**src/rtl/lsu_mem_ctrl_if.sv**
```systemverilog
// CPU-side request/response and memory-side beat signals of the load/store controller.
// The controller takes the slave view; the CPU/memory environment takes the master view.
interface lsu_mem_ctrl_if;
   logic        req_valid;
   logic        req_ready;
   logic        req_we;
   logic [2:0]  req_funct3;
   logic [31:0] req_addr;
   logic [31:0] req_wdata;
   logic        resp_valid;
   logic [31:0] resp_data;
   logic        resp_fault;
   logic        busy;
   logic        mem_req;
   logic        mem_we;
   logic [31:0] mem_addr;
   logic [3:0]  mem_be;
   logic [31:0] mem_wdata;
   logic        mem_ack;
   logic [31:0] mem_rdata;

   modport slave (
      input  req_valid, req_we, req_funct3, req_addr, req_wdata, mem_ack, mem_rdata,
      output req_ready, resp_valid, resp_data, resp_fault, busy,
             mem_req, mem_we, mem_addr, mem_be, mem_wdata
   );

   modport master (
      output req_valid, req_we, req_funct3, req_addr, req_wdata, mem_ack, mem_rdata,
      input  req_ready, resp_valid, resp_data, resp_fault, busy,
             mem_req, mem_we, mem_addr, mem_be, mem_wdata
   );
endinterface

```
**src/rtl/lsu_mem_ctrl.sv**
```systemverilog
// Load/store sequencer: splits misaligned accesses into two aligned word beats,
// places store lanes, assembles/extends load data and times out stalled beats.
module lsu_mem_ctrl #(
   parameter int unsigned WAIT_LIMIT = 255
) (
   input  logic          clk,
   input  logic          reset,
   lsu_mem_ctrl_if.slave bus
);
   localparam int CW = $clog2(WAIT_LIMIT + 1);

   localparam logic [1:0] S_IDLE  = 2'd0;
   localparam logic [1:0] S_BEAT0 = 2'd1;
   localparam logic [1:0] S_BEAT1 = 2'd2;
   localparam logic [1:0] S_RESP  = 2'd3;

   logic [1:0]    state_q, state_d;
   logic          we_q, we_d;
   logic [2:0]    f3_q, f3_d;
   logic [1:0]    off_q, off_d;
   logic          split_q, split_d;
   logic [31:0]   lo_q, lo_d;
   logic [3:0]    be_hi_q, be_hi_d;
   logic [31:0]   wd_hi_q, wd_hi_d;
   logic [CW-1:0] cnt_q, cnt_d;
   logic          mem_req_q, mem_req_d;
   logic          mem_we_q, mem_we_d;
   logic [31:0]   mem_addr_q, mem_addr_d;
   logic [3:0]    mem_be_q, mem_be_d;
   logic [31:0]   mem_wdata_q, mem_wdata_d;
   logic          resp_valid_q, resp_valid_d;
   logic [31:0]   resp_data_q, resp_data_d;
   logic          resp_fault_q, resp_fault_d;

   // Incoming request decode: size class, split decision and lane placement
   logic [1:0]  off_in;
   logic [3:0]  mask_base;
   logic [7:0]  mask8;
   logic [63:0] data64;
   logic        split_in, illegal_in;

   always_comb begin
      off_in     = bus.req_addr[1:0];
      mask_base  = 4'b0001;
      split_in   = 1'b0;
      case (bus.req_funct3)
         3'b001, 3'b100: begin
            mask_base = 4'b0011;
            split_in  = (off_in == 2'b11);
         end
         3'b010: begin
            mask_base = 4'b1111;
            split_in  = (off_in != 2'b00);
         end
         default: ;
      endcase
      illegal_in = bus.req_we ? (bus.req_funct3 > 3'd2) : (bus.req_funct3 > 3'd4);
      mask8      = {4'b0000, mask_base} << off_in;
      data64     = {32'b0, bus.req_wdata} << {off_in, 3'b000};
   end

   // Load assembly: {hi, lo} shifted right by the byte offset, then extended
   logic [63:0] asm64;
   logic [31:0] sh32, ext;

   always_comb begin
      asm64 = (state_q == S_BEAT1) ? {bus.mem_rdata, lo_q} : {32'b0, bus.mem_rdata};
      sh32  = asm64[{off_q, 3'b000} +: 32];
      case (f3_q)
         3'b000:  ext = {{24{sh32[7]}}, sh32[7:0]};
         3'b001:  ext = {{16{sh32[15]}}, sh32[15:0]};
         3'b011:  ext = {24'b0, sh32[7:0]};
         3'b100:  ext = {16'b0, sh32[15:0]};
         default: ext = sh32;
      endcase
   end

   always_comb begin
      state_d      = state_q;
      we_d         = we_q;
      f3_d         = f3_q;
      off_d        = off_q;
      split_d      = split_q;
      lo_d         = lo_q;
      be_hi_d      = be_hi_q;
      wd_hi_d      = wd_hi_q;
      cnt_d        = cnt_q;
      mem_req_d    = mem_req_q;
      mem_we_d     = mem_we_q;
      mem_addr_d   = mem_addr_q;
      mem_be_d     = mem_be_q;
      mem_wdata_d  = mem_wdata_q;
      resp_valid_d = 1'b0;
      resp_data_d  = 32'b0;
      resp_fault_d = 1'b0;

      case (state_q)
         S_IDLE: begin
            if (bus.req_valid) begin
               we_d    = bus.req_we;
               f3_d    = bus.req_funct3;
               off_d   = off_in;
               split_d = split_in;
               if (illegal_in) begin
                  state_d      = S_RESP;
                  resp_valid_d = 1'b1;
                  resp_fault_d = 1'b1;
               end else begin
                  state_d     = S_BEAT0;
                  cnt_d       = '0;
                  mem_req_d   = 1'b1;
                  mem_we_d    = bus.req_we;
                  mem_addr_d  = {bus.req_addr[31:2], 2'b00};
                  mem_be_d    = bus.req_we ? mask8[3:0] : 4'hF;
                  mem_wdata_d = bus.req_we ? data64[31:0] : 32'b0;
                  be_hi_d     = mask8[7:4];
                  wd_hi_d     = data64[63:32];
               end
            end
         end
         S_BEAT0, S_BEAT1: begin
            if (bus.mem_ack) begin
               cnt_d = '0;
               if (state_q == S_BEAT0) lo_d = bus.mem_rdata;
               if (state_q == S_BEAT0 && split_q) begin
                  // Second beat follows back-to-back with mem_req held high
                  state_d     = S_BEAT1;
                  mem_addr_d  = mem_addr_q + 32'd4;
                  mem_be_d    = we_q ? be_hi_q : 4'hF;
                  mem_wdata_d = we_q ? wd_hi_q : 32'b0;
               end else begin
                  state_d      = S_RESP;
                  mem_req_d    = 1'b0;
                  mem_we_d     = 1'b0;
                  mem_addr_d   = 32'b0;
                  mem_be_d     = 4'b0;
                  mem_wdata_d  = 32'b0;
                  resp_valid_d = 1'b1;
                  resp_data_d  = we_q ? 32'b0 : ext;
               end
            end else if (cnt_q == CW'(WAIT_LIMIT - 1)) begin
               state_d      = S_RESP;
               mem_req_d    = 1'b0;
               mem_we_d     = 1'b0;
               mem_addr_d   = 32'b0;
               mem_be_d     = 4'b0;
               mem_wdata_d  = 32'b0;
               resp_valid_d = 1'b1;
               resp_fault_d = 1'b1;
            end else begin
               cnt_d = cnt_q + 1'b1;
            end
         end
         default: state_d = S_IDLE;
      endcase
   end

   always_ff @(posedge clk) begin
      if (reset) begin
         state_q      <= S_IDLE;
         we_q         <= 1'b0;
         f3_q         <= 3'b0;
         off_q        <= 2'b0;
         split_q      <= 1'b0;
         lo_q         <= 32'b0;
         be_hi_q      <= 4'b0;
         wd_hi_q      <= 32'b0;
         cnt_q        <= '0;
         mem_req_q    <= 1'b0;
         mem_we_q     <= 1'b0;
         mem_addr_q   <= 32'b0;
         mem_be_q     <= 4'b0;
         mem_wdata_q  <= 32'b0;
         resp_valid_q <= 1'b0;
         resp_data_q  <= 32'b0;
         resp_fault_q <= 1'b0;
      end else begin
         state_q      <= state_d;
         we_q         <= we_d;
         f3_q         <= f3_d;
         off_q        <= off_d;
         split_q      <= split_d;
         lo_q         <= lo_d;
         be_hi_q      <= be_hi_d;
         wd_hi_q      <= wd_hi_d;
         cnt_q        <= cnt_d;
         mem_req_q    <= mem_req_d;
         mem_we_q     <= mem_we_d;
         mem_addr_q   <= mem_addr_d;
         mem_be_q     <= mem_be_d;
         mem_wdata_q  <= mem_wdata_d;
         resp_valid_q <= resp_valid_d;
         resp_data_q  <= resp_data_d;
         resp_fault_q <= resp_fault_d;
      end
   end

   assign bus.req_ready  = (state_q == S_IDLE) && !reset;
   assign bus.busy       = (state_q != S_IDLE);
   assign bus.mem_req    = mem_req_q;
   assign bus.mem_we     = mem_we_q;
   assign bus.mem_addr   = mem_addr_q;
   assign bus.mem_be     = mem_be_q;
   assign bus.mem_wdata  = mem_wdata_q;
   assign bus.resp_valid = resp_valid_q;
   assign bus.resp_data  = resp_data_q;
   assign bus.resp_fault = resp_fault_q;
endmodule

```
**src/flat_wrapper.sv**
```systemverilog
// flat-port wrapper written by rule: the top's interface ports become plain ports
module lsu_mem_ctrl_flat 
#(
   parameter int unsigned WAIT_LIMIT = 255
)
  (clk, reset, bus_req_valid, bus_req_we, bus_req_funct3, bus_req_addr, bus_req_wdata, bus_mem_ack, bus_mem_rdata, bus_req_ready, bus_resp_valid, bus_resp_data, bus_resp_fault, bus_busy, bus_mem_req, bus_mem_we, bus_mem_addr, bus_mem_be, bus_mem_wdata);
  lsu_mem_ctrl_if bus_i ();
  input  logic clk;
  input  logic reset;
  input wire logic [$bits(bus_i.req_valid)-1:0] bus_req_valid;
  input wire logic [$bits(bus_i.req_we)-1:0] bus_req_we;
  input wire logic [$bits(bus_i.req_funct3)-1:0] bus_req_funct3;
  input wire logic [$bits(bus_i.req_addr)-1:0] bus_req_addr;
  input wire logic [$bits(bus_i.req_wdata)-1:0] bus_req_wdata;
  input wire logic [$bits(bus_i.mem_ack)-1:0] bus_mem_ack;
  input wire logic [$bits(bus_i.mem_rdata)-1:0] bus_mem_rdata;
  output wire logic [$bits(bus_i.req_ready)-1:0] bus_req_ready;
  output wire logic [$bits(bus_i.resp_valid)-1:0] bus_resp_valid;
  output wire logic [$bits(bus_i.resp_data)-1:0] bus_resp_data;
  output wire logic [$bits(bus_i.resp_fault)-1:0] bus_resp_fault;
  output wire logic [$bits(bus_i.busy)-1:0] bus_busy;
  output wire logic [$bits(bus_i.mem_req)-1:0] bus_mem_req;
  output wire logic [$bits(bus_i.mem_we)-1:0] bus_mem_we;
  output wire logic [$bits(bus_i.mem_addr)-1:0] bus_mem_addr;
  output wire logic [$bits(bus_i.mem_be)-1:0] bus_mem_be;
  output wire logic [$bits(bus_i.mem_wdata)-1:0] bus_mem_wdata;
  assign bus_i.req_valid = bus_req_valid;
  assign bus_i.req_we = bus_req_we;
  assign bus_i.req_funct3 = bus_req_funct3;
  assign bus_i.req_addr = bus_req_addr;
  assign bus_i.req_wdata = bus_req_wdata;
  assign bus_i.mem_ack = bus_mem_ack;
  assign bus_i.mem_rdata = bus_mem_rdata;
  assign bus_req_ready = bus_i.req_ready;
  assign bus_resp_valid = bus_i.resp_valid;
  assign bus_resp_data = bus_i.resp_data;
  assign bus_resp_fault = bus_i.resp_fault;
  assign bus_busy = bus_i.busy;
  assign bus_mem_req = bus_i.mem_req;
  assign bus_mem_we = bus_i.mem_we;
  assign bus_mem_addr = bus_i.mem_addr;
  assign bus_mem_be = bus_i.mem_be;
  assign bus_mem_wdata = bus_i.mem_wdata;
  lsu_mem_ctrl #(.WAIT_LIMIT(WAIT_LIMIT)) u_core (.clk(clk), .reset(reset), .bus(bus_i));
endmodule
```
**config.mk**
```make
export PLATFORM = asap7
export DESIGN_NAME = lsu_mem_ctrl_flat
export DESIGN_NICKNAME = d
export VERILOG_FILES = /design/src/rtl/lsu_mem_ctrl_if.sv /design/src/rtl/lsu_mem_ctrl.sv /design/src/flat_wrapper.sv
export SDC_FILE = /design/constraint.sdc
export NUM_CORES = 1
export LEC_CHECK = 0
export ABC_AREA = 1
export BUFFER_PORTS_ARGS = -buffer_cell BUFx2_ASAP7_75t_R
export CORE_UTILIZATION = 40
export CORNER = BC
export DETAILED_ROUTE_END_ITERATION = 10
export GPL_ROUTABILITY_DRIVEN = 1
export GPL_TIMING_DRIVEN = 0
export HOLD_SLACK_MARGIN = 6.0
export PLACE_DENSITY = 0.6
export SLEW_MARGIN = 20
export SYNTH_ARGS = -nofsm -noshare
export SYNTH_HDL_FRONTEND = slang
export SYNTH_SLANG_ARGS = --single-unit
```
**constraint.sdc**
```tcl
# times in ps, capacitances in fF
create_clock -name clk -period 220 [get_ports clk]
set_input_delay 44 -clock clk [delete_from_list [all_inputs] [get_ports clk]]
set_output_delay 44 -clock clk [all_outputs]
set_load 2 [all_outputs]
```
**asap7_excerpts/config.mk**
```make
# Some lines of asap7/config.mk
# A value set with ?= is a default, which the design's own settings replace.
export DONT_USE_CELLS          = *x1p*_ASAP7* *xp*_ASAP7*
export DONT_USE_CELLS          += SDF* ICG*
export PLACE_DENSITY ?= 0.60
export MIN_ROUTING_LAYER       ?= M2
export MIN_CLK_ROUTING_LAYER   ?= M4
export MAX_ROUTING_LAYER       ?= M7
```
**asap7_excerpts/tech.lef**
```lef
# Some lines of asap7/lef/asap7_tech_1x_201209.lef
LAYER M2
  TYPE ROUTING ;
  DIRECTION HORIZONTAL ;
  WIDTH 0.018 ;
  PITCH 0.045 0.036 ;
END M2
LAYER M3
  TYPE ROUTING ;
  DIRECTION VERTICAL ;
  PITCH 0.036 ;
  WIDTH 0.018 ;
END M3
LAYER M4
  TYPE ROUTING ;
  DIRECTION HORIZONTAL ;
  PITCH 0.048 ;
  WIDTH 0.024 ;
END M4
LAYER M5
  TYPE ROUTING ;
  DIRECTION VERTICAL ;
  PITCH 0.048 ;
  WIDTH 0.024 ;
END M5
LAYER M6
  TYPE ROUTING ;
  DIRECTION HORIZONTAL ;
  PITCH 0.064 ;
  WIDTH 0.032 ;
END M6
LAYER M7
  TYPE ROUTING ;
  DIRECTION VERTICAL ;
  PITCH 0.064 ;
  WIDTH 0.032 ;
  TYPE ROUTING ;
  DIRECTION VERTICAL ;
END M7
# Some lines of asap7/lef/asap7sc7p5t_28_R_1x_220121a.lef
SITE asap7sc7p5t
  CLASS CORE ;
  SIZE 0.054 BY 0.270 ;
END asap7sc7p5t
```
**asap7_excerpts/setRC.tcl**
```tcl
# Some lines of asap7/setRC.tcl
# kohm/um and fF/um, for estimates until the routed wires are extracted.
set_layer_rc -layer M2 -resistance 4.62311E-02 -capacitance 1.84542E-01
set_layer_rc -layer M3 -resistance 3.63251E-02 -capacitance 1.53955E-01
set_layer_rc -layer M4 -resistance 2.03083E-02 -capacitance 1.89434E-01
set_layer_rc -layer M5 -resistance 1.93005E-02 -capacitance 1.71593E-01
set_layer_rc -layer M6 -resistance 1.18619E-02 -capacitance 1.76146E-01
set_layer_rc -layer M7 -resistance 1.25311E-02 -capacitance 1.47030E-01
set_wire_rc -signal -resistance 3.23151E-02 -capacitance 1.73323E-01
set_wire_rc -clock -resistance 5.13971E-02 -capacitance 1.44549E-01
```
**asap7_excerpts/cells.lib**
```liberty
/* An excerpt, not the whole library; the values are those that the flow read. Cells: for some kinds
   of gate, the type with the most total area after synthesis. Some cells of the worst setup path
   after layout are included. Some of that path's arcs have their delay table, in full. All files
   have the units and conditions of the first. Other cells, attributes and tables are omitted. */
/* asap7/lib/NLDM/asap7sc7p5t_AO_RVT_FF_nldm_211120.lib.gz */
library (asap7sc7p5t_AO_RVT_FF_nldm_211120) {
  delay_model : table_lookup;
  capacitive_load_unit (1,ff);
  leakage_power_unit : "1pW";
  time_unit : "1ps";
  voltage_unit : "1V";
  nom_temperature : 0;
  nom_voltage : 0.77;
  operating_conditions (PVT_0P77V_0C) {
    process : 1;
    temperature : 0;
    voltage : 0.77;
  }
  cell (AOI21x1_ASAP7_75t_R) {
    area : 0.11664;
    leakage_power () {
      value : 80.7926;
    }
    pin (Y) {
      direction : output;
      function : "(!A1 * !B) + (!A2 * !B)";
    }
    pin (A1) {
      direction : input;
      capacitance : 1.23979;
    }
    pin (A2) {
      direction : input;
      capacitance : 1.08977;
    }
    pin (B) {
      direction : input;
      capacitance : 1.24162;
    }
  }
}
/* asap7/lib/NLDM/asap7sc7p5t_INVBUF_RVT_FF_nldm_220122.lib.gz */
library (asap7sc7p5t_INVBUF_RVT_FF_nldm_211120) {
  lu_table_template (delay_template_7x7_x1) {
    variable_1 : input_net_transition;
    variable_2 : total_output_net_capacitance;
  }
  cell (INVx3_ASAP7_75t_R) {
    area : 0.0729;
    pin (Y) {
      direction : output;
      function : "!A";
      timing () {
        related_pin : "A";
        timing_sense : negative_unate;
        timing_type : combinational;
        cell_fall (delay_template_7x7_x1) {
          index_1 ("5, 10, 20, 40, 80, 160, 320");
          index_2 ("1.44, 2.88, 5.76, 11.52, 23.04, 46.08, 92.16");
          values ( \
            "3.94595, 5.15738, 7.41293, 11.901, 20.8236, 38.685, 74.3975", \
            "4.88319, 6.47355, 8.99894, 13.435, 22.4194, 40.3153, 75.9561", \
            "6.05869, 8.23703, 11.5694, 16.7122, 25.6521, 43.4184, 79.0566", \
            "7.5174, 10.3766, 14.8628, 21.7159, 32.1808, 49.7489, 85.6011", \
            "9.16174, 12.9761, 18.9832, 28.1473, 41.9186, 62.8259, 98.5197", \
            "10.7417, 15.8353, 23.78, 36.1412, 54.7289, 82.2742, 124.39", \
            "11.5176, 18.3699, 29.0326, 45.4385, 70.5542, 107.662, 162.674" \
          );
        }
      }
    }
    pin (A) {
      direction : input;
      capacitance : 1.95945;
    }
  }
}
/* asap7/lib/NLDM/asap7sc7p5t_OA_RVT_FF_nldm_211120.lib.gz */
library (asap7sc7p5t_OA_RVT_FF_nldm_211120) {
  cell (OAI21x1_ASAP7_75t_R) {
    area : 0.11664;
    leakage_power () {
      value : 91.5746;
    }
    pin (Y) {
      direction : output;
      function : "(!A1 * !A2) + (!B)";
    }
    pin (A1) {
      direction : input;
      capacitance : 1.23921;
    }
    pin (A2) {
      direction : input;
      capacitance : 1.07892;
    }
    pin (B) {
      direction : input;
      capacitance : 1.37889;
    }
  }
}
/* asap7/lib/NLDM/asap7sc7p5t_SIMPLE_RVT_FF_nldm_211120.lib.gz */
library (asap7sc7p5t_SIMPLE_RVT_FF_nldm_250407) {
  cell (NAND2x1_ASAP7_75t_R) {
    area : 0.08748;
    cell_leakage_power : 73.0228;
    leakage_power () {
      value : 73.0228;
    }
    pin (Y) {
      direction : output;
      function : "(!A) + (!B)";
    }
    pin (A) {
      direction : input;
      capacitance : 1.07898;
    }
    pin (B) {
      direction : input;
      capacitance : 1.08055;
    }
  }
  cell (NOR2x1_ASAP7_75t_R) {
    area : 0.08748;
    cell_leakage_power : 45.8729;
    leakage_power () {
      value : 45.8729;
    }
    pin (Y) {
      direction : output;
      function : "(!A * !B)";
    }
    pin (A) {
      direction : input;
      capacitance : 1.08944;
    }
    pin (B) {
      direction : input;
      capacitance : 1.10419;
    }
  }
}
/* asap7/lib/NLDM/asap7sc7p5t_SEQ_RVT_FF_nldm_220123.lib */
library (asap7sc7p5t_SEQ_RVT_FF_nldm_220123) {
  lu_table_template (delay_template_7x7) {
    variable_1 : input_net_transition;
    variable_2 : total_output_net_capacitance;
  }
  cell (DFFHQNx1_ASAP7_75t_R) {
    area : 0.2916;
    leakage_power () {
      value : 150.698;
    }
    pin (QN) {
      direction : output;
      function : "IQN";
      timing () {
        related_pin : "CLK";
        timing_sense : non_unate;
        timing_type : rising_edge;
        cell_rise (delay_template_7x7) {
          index_1 ("5, 10, 20, 40, 80, 160, 320");
          index_2 ("0.72, 1.44, 2.88, 5.76, 11.52, 23.04, 46.08");
          values ( \
            "33.7549, 37.0862, 42.5329, 51.6495, 67.6078, 98.0141, 158.312", \
            "35.3278, 38.6193, 44.0722, 53.2093, 69.1807, 99.5755, 159.863", \
            "37.8917, 41.225, 46.6707, 55.7888, 71.7458, 102.15, 162.447", \
            "41.5975, 44.9369, 50.3807, 59.4977, 75.4545, 105.863, 166.15", \
            "46.4214, 49.7606, 55.2055, 64.3239, 80.2705, 110.691, 170.977", \
            "52.6827, 56.0193, 61.4665, 70.5944, 86.5556, 116.977, 177.287", \
            "60.1412, 63.481, 68.9239, 78.0464, 94.0076, 124.42, 184.711" \
          );
        }
      }
    }
    pin (CLK) {
      direction : input;
      capacitance : 0.52201;
    }
    pin (D) {
      direction : input;
      capacitance : 0.62135;
    }
    ff (IQN,IQNN) {
      clocked_on : "CLK";
      next_state : "!D";
    }
  }
}
```
# After elaboration in Yosys (flattened, before gate mapping)
# Index checks and enable logic that the tools add are counted.
[word_totals]
ff_bits = 189
inputBits = 104
word_cells = 114
[classes]
n_addsub = 2
magnitude_cmp = 2
n_eq_ne = 15
n_shift = 3
mux = 54
bitwise_logic = 3
reduce_logical = 18
[ops]
columns = ["cell", "n"]
rows = [
  ["32-bit 2-to-1 mux", 11],
  ["32-bit one-hot mux with 2 select lines", 2],
  ["32-bit one-hot mux with 4 select lines", 1],
  ["64-bit 2-to-1 mux", 1],
  ["64-bit by 6-bit indexed part select with 32-bit output", 1],
  ["32-bit by 5-bit << shifter with 64-bit output", 1],
  ["32-bit by 3-bit adder with 32-bit output, second input constant", 1],
  ["8-bit 2-to-1 mux", 4],
  ["4-bit 2-to-1 mux", 7],
  ["4-bit one-hot mux with 2 select lines", 2],
  ["8-bit one-hot mux with 2 select lines", 1],
  ["1-bit 2-to-1 mux", 15],
  ["1-bit one-hot mux with 2 select lines", 5],
  ["8-bit by 1-bit adder with 8-bit output, second input constant", 1],
  ["8-bit == test, second input constant", 1],
  ["2-bit 2-to-1 mux", 4],
  ["4-bit AND reduction", 2],
  ["4-bit by 2-bit << shifter with 8-bit output", 1],
  ["3-bit by 1-bit == test with 1-bit output, second input constant", 2],
  ["3-bit by 2-bit == test with 1-bit output, second input constant", 2],
  ["3-bit == test, second input constant", 2],
  ["3-bit != test, second input constant", 2],
  ["3-bit AND reduction", 2],
  ["2-bit nonzero test", 3],
  ["other kinds (16)", 23],
]

# Depth between registers and ports, before layout
[logic_depth]
ltp_word = 8
depth_mapped = 12

# Worst setup path after synthesis
# No wires, ideal clock.
[synth_path]
path_type = "flip-flop to flip-flop"
startpoint = "register u_core.state_q[1]"
endpoint = "register u_core.resp_data_q[22] (netlist: u_core.bus.resp_data[22])"
setup_ps = 13.9
arrival_ps = 204.9
t_required_ps = 206.1
path_slack_ps = 1.3
path_stages_with_launch = 12
period_less_slack_ps = 218.7
path_cell_list = "DFFHQNx1 > BUFx6f > INVx5 > NAND2x2 > BUFx4f > NAND2x1 > AOI21x1 > OAI21x1 > AOI21x1 > NOR2x1 > BUFx3 > AOI21x1"
[synth_via]
elab_chain_cells = 4
word_cells_on_any_way = 9
cone_classes = "2 x eq/ne; 1 x shift; 2 x mux; 1 x bitwise; 3 x reduce/logical"
[synth_rtl]
columns = ["element", "line", "source"]
rows = [
  ["from (decl)", "lsu_mem_ctrl.sv:17", "logic [1:0] state_q, state_d;"],
  ["from (signal assigned)", "lsu_mem_ctrl.sv:178", "state_q <= state_d;"],
  ["2-bit == test / 2-bit by 1-bit == test with 1-bit output (equally long branches)", "lsu_mem_ctrl.sv:67, lsu_mem_ctrl.sv:97, lsu_mem_ctrl.sv:125", ""],
  ["64-bit 2-to-1 mux / 2-bit OR reduction (equally long branches)", "lsu_mem_ctrl.sv:67, lsu_mem_ctrl.sv:97", ""],
  ["64-bit by 6-bit indexed part select with 32-bit output / 1-bit inverter (equally long branches)", "-", ""],
  ["32-bit one-hot mux with 4 select lines / 5-bit OR reduction (equally long branches)", "-", ""],
  ["to (signal assigned)", "lsu_mem_ctrl.sv:193", "resp_data_q <= resp_data_d;"],
  ["to (decl)", "lsu_mem_ctrl.sv:32", "logic [31:0] resp_data_q, resp_data_d;"],
]
# Several ways; a longest one is shown, not always the timed one.
# A chain may end at the register's enable or synchronous reset.

# Worst setup path after layout
[layout_path]
startpoint = "register u_core.state_q[1]"
endpoint = "register u_core.mem_wdata_q[1] (netlist: u_core.bus.mem_wdata[1])"
[layout_via]
elab_chain_cells = 5
word_cells_on_any_way = 13
cone_classes = "5 x eq/ne; 3 x mux; 5 x reduce/logical"
[layout_rtl]
columns = ["element", "line", "source"]
rows = [
  ["2-bit by 1-bit == test with 1-bit output", "lsu_mem_ctrl.sv:97, lsu_mem_ctrl.sv:125", ""],
  ["1-bit logical AND", "lsu_mem_ctrl.sv:125", "if (state_q == S_BEAT0 && split_q) begin"],
  ["32-bit 2-to-1 mux", "lsu_mem_ctrl.sv:125", ""],
  ["32-bit 2-to-1 mux", "lsu_mem_ctrl.sv:122", "if (bus.mem_ack) begin"],
  ["32-bit one-hot mux with 2 select lines", "lsu_mem_ctrl.sv:97", "case (state_q)"],
  ["to (signal assigned)", "lsu_mem_ctrl.sv:191", "mem_wdata_q <= mem_wdata_d;"],
  ["to (decl)", "lsu_mem_ctrl.sv:30", "logic [31:0] mem_wdata_q, mem_wdata_d;"],
]
# Several ways; a longest one is shown, not always the timed one.

# Use of the excerpt's cells after synthesis
[synth_cells_by_type]
columns = ["cell", "n", "area_um2"]
rows = [
  ["DFFHQNx1", 178, 51.905],
  ["NOR2x1", 191, 16.709],
  ["NAND2x1", 173, 15.134],
  ["AOI21x1", 122, 14.230],
  ["OAI21x1", 103, 12.014],
  ["other types (29)", 739, 64.210],
  ["all cells", 1506, 174.202],
]

# Slew, load and delay along the final worst setup path
# With extracted wires. A load is pins plus wire; the timer also models wire resistance, so a delay can differ from the table's value at that load.
[layout_launch]
path_type = "flip-flop to flip-flop"
launch_clock_arrival_ps = 69.3
[layout_arcs]
columns = ["cell", "pins", "edges", "input_wire_delay_ps", "in_slew_ps", "fanout", "load_cap_fF", "arc_delay_ps", "t_out_ps"]
rows = [
  ["DFFHQNx1", "CLK -> QN", "rise -> rise", 0.0, 17.7, 1, 1.45, 40.6, 109.9],
  ["BUFx6f", "A -> Y", "rise -> rise", 0.1, 17.3, 6, 11.91, 18.3, 128.4],
  ["BUFx6f", "A -> Y", "rise -> rise", 1.7, 17.4, 1, 2.29, 14.2, 144.3],
  ["NAND2x2", "B -> Y", "rise -> fall", 0.2, 5.9, 2, 2.91, 7.0, 151.4],
  ["NAND2x2", "A -> Y", "fall -> rise", 0.2, 10.7, 5, 7.95, 18.1, 169.8],
  ["NAND2x2", "B -> Y", "rise -> fall", 0.6, 30.0, 2, 2.99, 11.4, 181.8],
  ["NOR2x2", "B -> Y", "fall -> rise", 0.2, 14.9, 3, 4.75, 13.2, 195.1],
  ["INVx3", "A -> Y", "rise -> fall", 0.9, 20.5, 3, 4.64, 10.2, 206.2],
  ["BUFx6f", "A -> Y", "fall -> fall", 0.3, 13.4, 1, 2.93, 14.2, 220.7],
  ["NAND2x2", "B -> Y", "fall -> rise", 0.7, 6.5, 5, 7.33, 14.6, 236.0],
  ["BUFx2", "A -> Y", "rise -> rise", 0.7, 27.9, 5, 6.75, 26.1, 262.8],
  ["NOR2x1", "A -> Y", "rise -> fall", 0.6, 24.0, 1, 1.23, 13.1, 276.5],
  ["NOR2x1", "A -> Y", "fall -> rise", 0.1, 13.9, 1, 0.68, 8.6, 285.1],
]
[layout_path_end]
arrival_ps = 285.2
t_required_ps = 279.5
path_slack_ps = -5.7

==> results.md <==
* CTS max path bufs at 2
* Syn Inst Count at 1506
* Root Buffer: BUFx4
* Skew-Pair Late Insertion Delay at 69 ps
* Nets at 1954
* Status: finished, violations left
* Synth area leaders: DFFHQNx1 30%, NOR2x1 9.6%, NAND2x1 8.7%, AOI21x1 8.2%, AO21x1 7.1%
* Routed via count at 14500
* Clock power share at 18.2%
* Hold WC Path Type: input pin to flop
* Wire per inst at 2.48 um
* Max_cap viols at 0
* Max Fclk at 4.43 GHz
* Failing checks: negative setup slack
* Core area at 427 um2
* GRT M2 Usage at 26.9%
* Largest net degree at the start of global routing at 17
* Num CTS Buffers at 17
* Routing usage on M3 at 22.8%
* Crit path required time at 280 ps
* Final setup skew at 6.28 ps
* Fraction of layout cells with a size suffix above 1 at 34.9%
* Critical Path AT at 285 ps
* Die area at 523 um2
* Overflow after GRT at 0
* Synth top area share at 29.8%
* Starting Density at 40.8%
* First-pass GRT wire length at 7480 um
* DIE HEIGHT at 22.9 um
* Vias/cell at 7.19
* Largest fanout on the critical path at 6
* Detailed placer's ending HPWL at 3860 um
* Setup violators final at 53
* LEAKAGE at 126 nW
* Total track usage at 11.5%
* Crit Path Category: flop to flop
* Final hold viol count at 0
* Width of the die at 22.9 um
* Avg Cell Area, Syn at 0.116 um2
* Combinational fraction of design power at 52.9%
* Setup TNS at -139 ps
* Reg clk slew, reported paths at 18 ps
* RSZ-0062 raised after global routing: yes
* CTS tree: done
* Fillers at 2315
* Final worst slack at -5.68 ps
* Placed Cells at 1862
* Slew @ Worst Pin at 58.4 ps
* Slew Viols, Final at 0
* Total power per unit cell area at 33800 nW/um2
* Total power at 7.18 mW
* RD Place Congestion at 0.587
* Number of antenna diodes at 0
* Synth unique cells at 34
* Synthesis-to-layout area growth at 22.0%
* GR Layer Usage M4 at 3.16%
* Seq/Total Area, Yosys at 29.8%
* Syn. warnings at 1
* Busiest layer in global routing: M2
* Reported net switching power at 3.02 mW
* Final WL at 4990 um
* Antenna viol nets, final at 0
* H-tree depth at 4
* Peak supply drop at 0.0104 V
* Synth Register Bits at 178
* Drt first pass iters at 4
* Number of global-route vias before repair at 13400
* Switching share of power at 42.0%
* Relative slew slack at 81.8%
* Tcrit/Tclk final at 103%
* Remaining DRCs at 0
* Synth area leader: DFFHQNx1
* IO buf count at 203
* Row cnt at 76
* Synth Cell Area at 174 um2
* DR iter-0 viols at 240
* TritonCTS Sinks at 178
* Reg power frac at 28.9%
* Num ports at 210
* P_int at 4.16 mW
* Startpoint Class: flop
* Crit end category: flop
* Min Tclk post-route at 226 ps
* Post-Layout Cell Count at 2015
==> power groups by stage <==
stage / logic [mW] / clock network [mW] / registers [mW]
6_report: 3.80 / 1.31 / 2.08
5_1_grt: 3.94 / 1.36 / 2.09
4_1_cts: 3.65 / 1.32 / 2.08
3_5_place_dp: 3.43 / 0 / 2.12
3_3_place_gp: 3.41 / 0 / 2.12
2_1_floorplan: 2.75 / 0 / 2.08
==> cell families (layout without fill, tap and decap cells) <==
family	count (synthesis)	in the layout	share of synthesized area, %
other	1	2	0.0251
buffers and inverters	297	652	9.61
AO/OA/AOI/OAI	526	526	33.5
XOR/XNOR	6	6	0.552
AND/OR/NAND/NOR	498	499	26.5
flip-flops	178	178	29.8
==> layout by cell type, fill, tap and decap left out, types with 9 or more instances in the layout <==
cell type / instances
NAND2x1: 168
BUFx10: 16
AOI21x1: 122
OR4x1: 9
BUFx2: 361
AO22x1: 10
OAI22x1: 18
BUFx3: 33
AND3x1: 36
AOI211x1: 23
DFFHQNx1: 178
OA211x2: 43
NOR2x2: 10
NOR2x1: 184
OR2x2: 10
BUFx6f: 22
NAND2x2: 15
AO21x1: 141
OA21x2: 62
AND2x2: 39
NAND3x1: 19
INVx1: 188
OAI21x1: 103
==> synth_stat cells <==
cell,n
BUFx5,1
TIELOx1,1
AO22x1,10
NAND3x1,19
BUFx2,84
OAI22x1,18
OAI21x1,103
AOI211x1,23
NAND2x2,9
OR4x1,9
OA21x2,62
AND4x1,3
AOI21x1,122
BUFx4f,2
NOR2x1,191
NOR3x1,4
OR2x2,10
XOR2x2,6
INVx2,3
AND3x1,37
AND2x4,1
INVx4,1
NAND2x1,173
BUFx6f,4
AND2x2,39
AO21x1,141
DFFHQNx1,178
NOR2x2,3
AO32x1,3
INVx5,1
INVx1,189
AOI22x1,1
BUFx3,12
OA211x2,43
==> registers in the layout, summed over array words and instances, names as in the netlist <==
signal / count
u_core.be_hi_q: 3
u_core.bus.mem_addr: 30
u_core.bus.mem_be: 4
u_core.bus.mem_req: 1
u_core.bus.mem_wdata: 32
u_core.bus.mem_we: 1
u_core.bus.resp_data: 32
u_core.bus.resp_fault: 1
u_core.bus.resp_valid: 1
u_core.cnt_q: 8
u_core.f3_q: 3
u_core.lo_q: 32
u_core.off_q: 2
u_core.split_q: 1
u_core.state_q: 2
u_core.wd_hi_q: 24
u_core.we_q: 1
==> cell type report <==
type                            instances  area (um2)  area share, %
Buffer                                102        9.10           4.28
Tap cell                              152        4.43           2.08
Clock buffer                           25        5.73           2.70
Clock inverter                          7        1.22          0.576
Inverter                              194        8.72           4.10
Sequential cell                       178        51.9           24.4
Multi-Input combinational cell       1031         106           50.1
Timing Repair Buffer                  324        24.9           11.7
Tie cell                                2      0.0875         0.0411
==> per-layer routing <==
metal / vias up / wire length, um
M1: 5629 / -
M2: 7857 / 2050
M3: 843 / 2390
M4: 149 / 404
M5: 0 / 145
M6: 0 / 0
M7: - / 0
==> worst max-delay path: stages, from the launching register on <==
cell	delay (ps)
DFFHQNx1	41
BUFx6f	18
BUFx6f	14
NAND2x2	7
NAND2x2	18
NAND2x2	11
NOR2x2	13
INVx3	10
BUFx6f	14
NAND2x2	15
BUFx2	26
NOR2x1	13
NOR2x1	9
==> path summary, 6_finish.rpt <==
check | start | to | slack, ps | cells past startpoint
setup / recovery | u_core.state_q[1] | u_core.bus.mem_wdata[1] | -6 | 12
hold / removal | bus_mem_rdata[2] | u_core.lo_q[2] | 11 | 4
setup reg to reg | u_core.state_q[1] | u_core.bus.mem_wdata[1] | -6 | 12
hold reg to reg | u_core.lo_q[5] | u_core.lo_q[5] | 35 | 1
==> through the flow <==
step           hold WS (ps)  setup slack [ps]  utilization, %  instance area, um2
2_1_floorplan          34.3              1.26               -                 174
3_3_place_gp           34.9             -25.2            45.4                 193
3_5_place_dp           35.5             -24.5            45.4                 193
4_1_cts                6.56             -5.45            49.2                 210
5_1_grt                6.45             -11.5            49.8                 213
6_report               11.5             -5.68            49.8                 213
==> timing repair <==
action	in CTS	in global routing
setup endpoints to repair	118	106
gates cloned	2	3
setup buffers	14	12
endpoints found under the hold margin	80	2
pin swaps	6	32
hold buffers	89	2
gates resized for setup	38	30
Power figures use the tool's default switching activity.
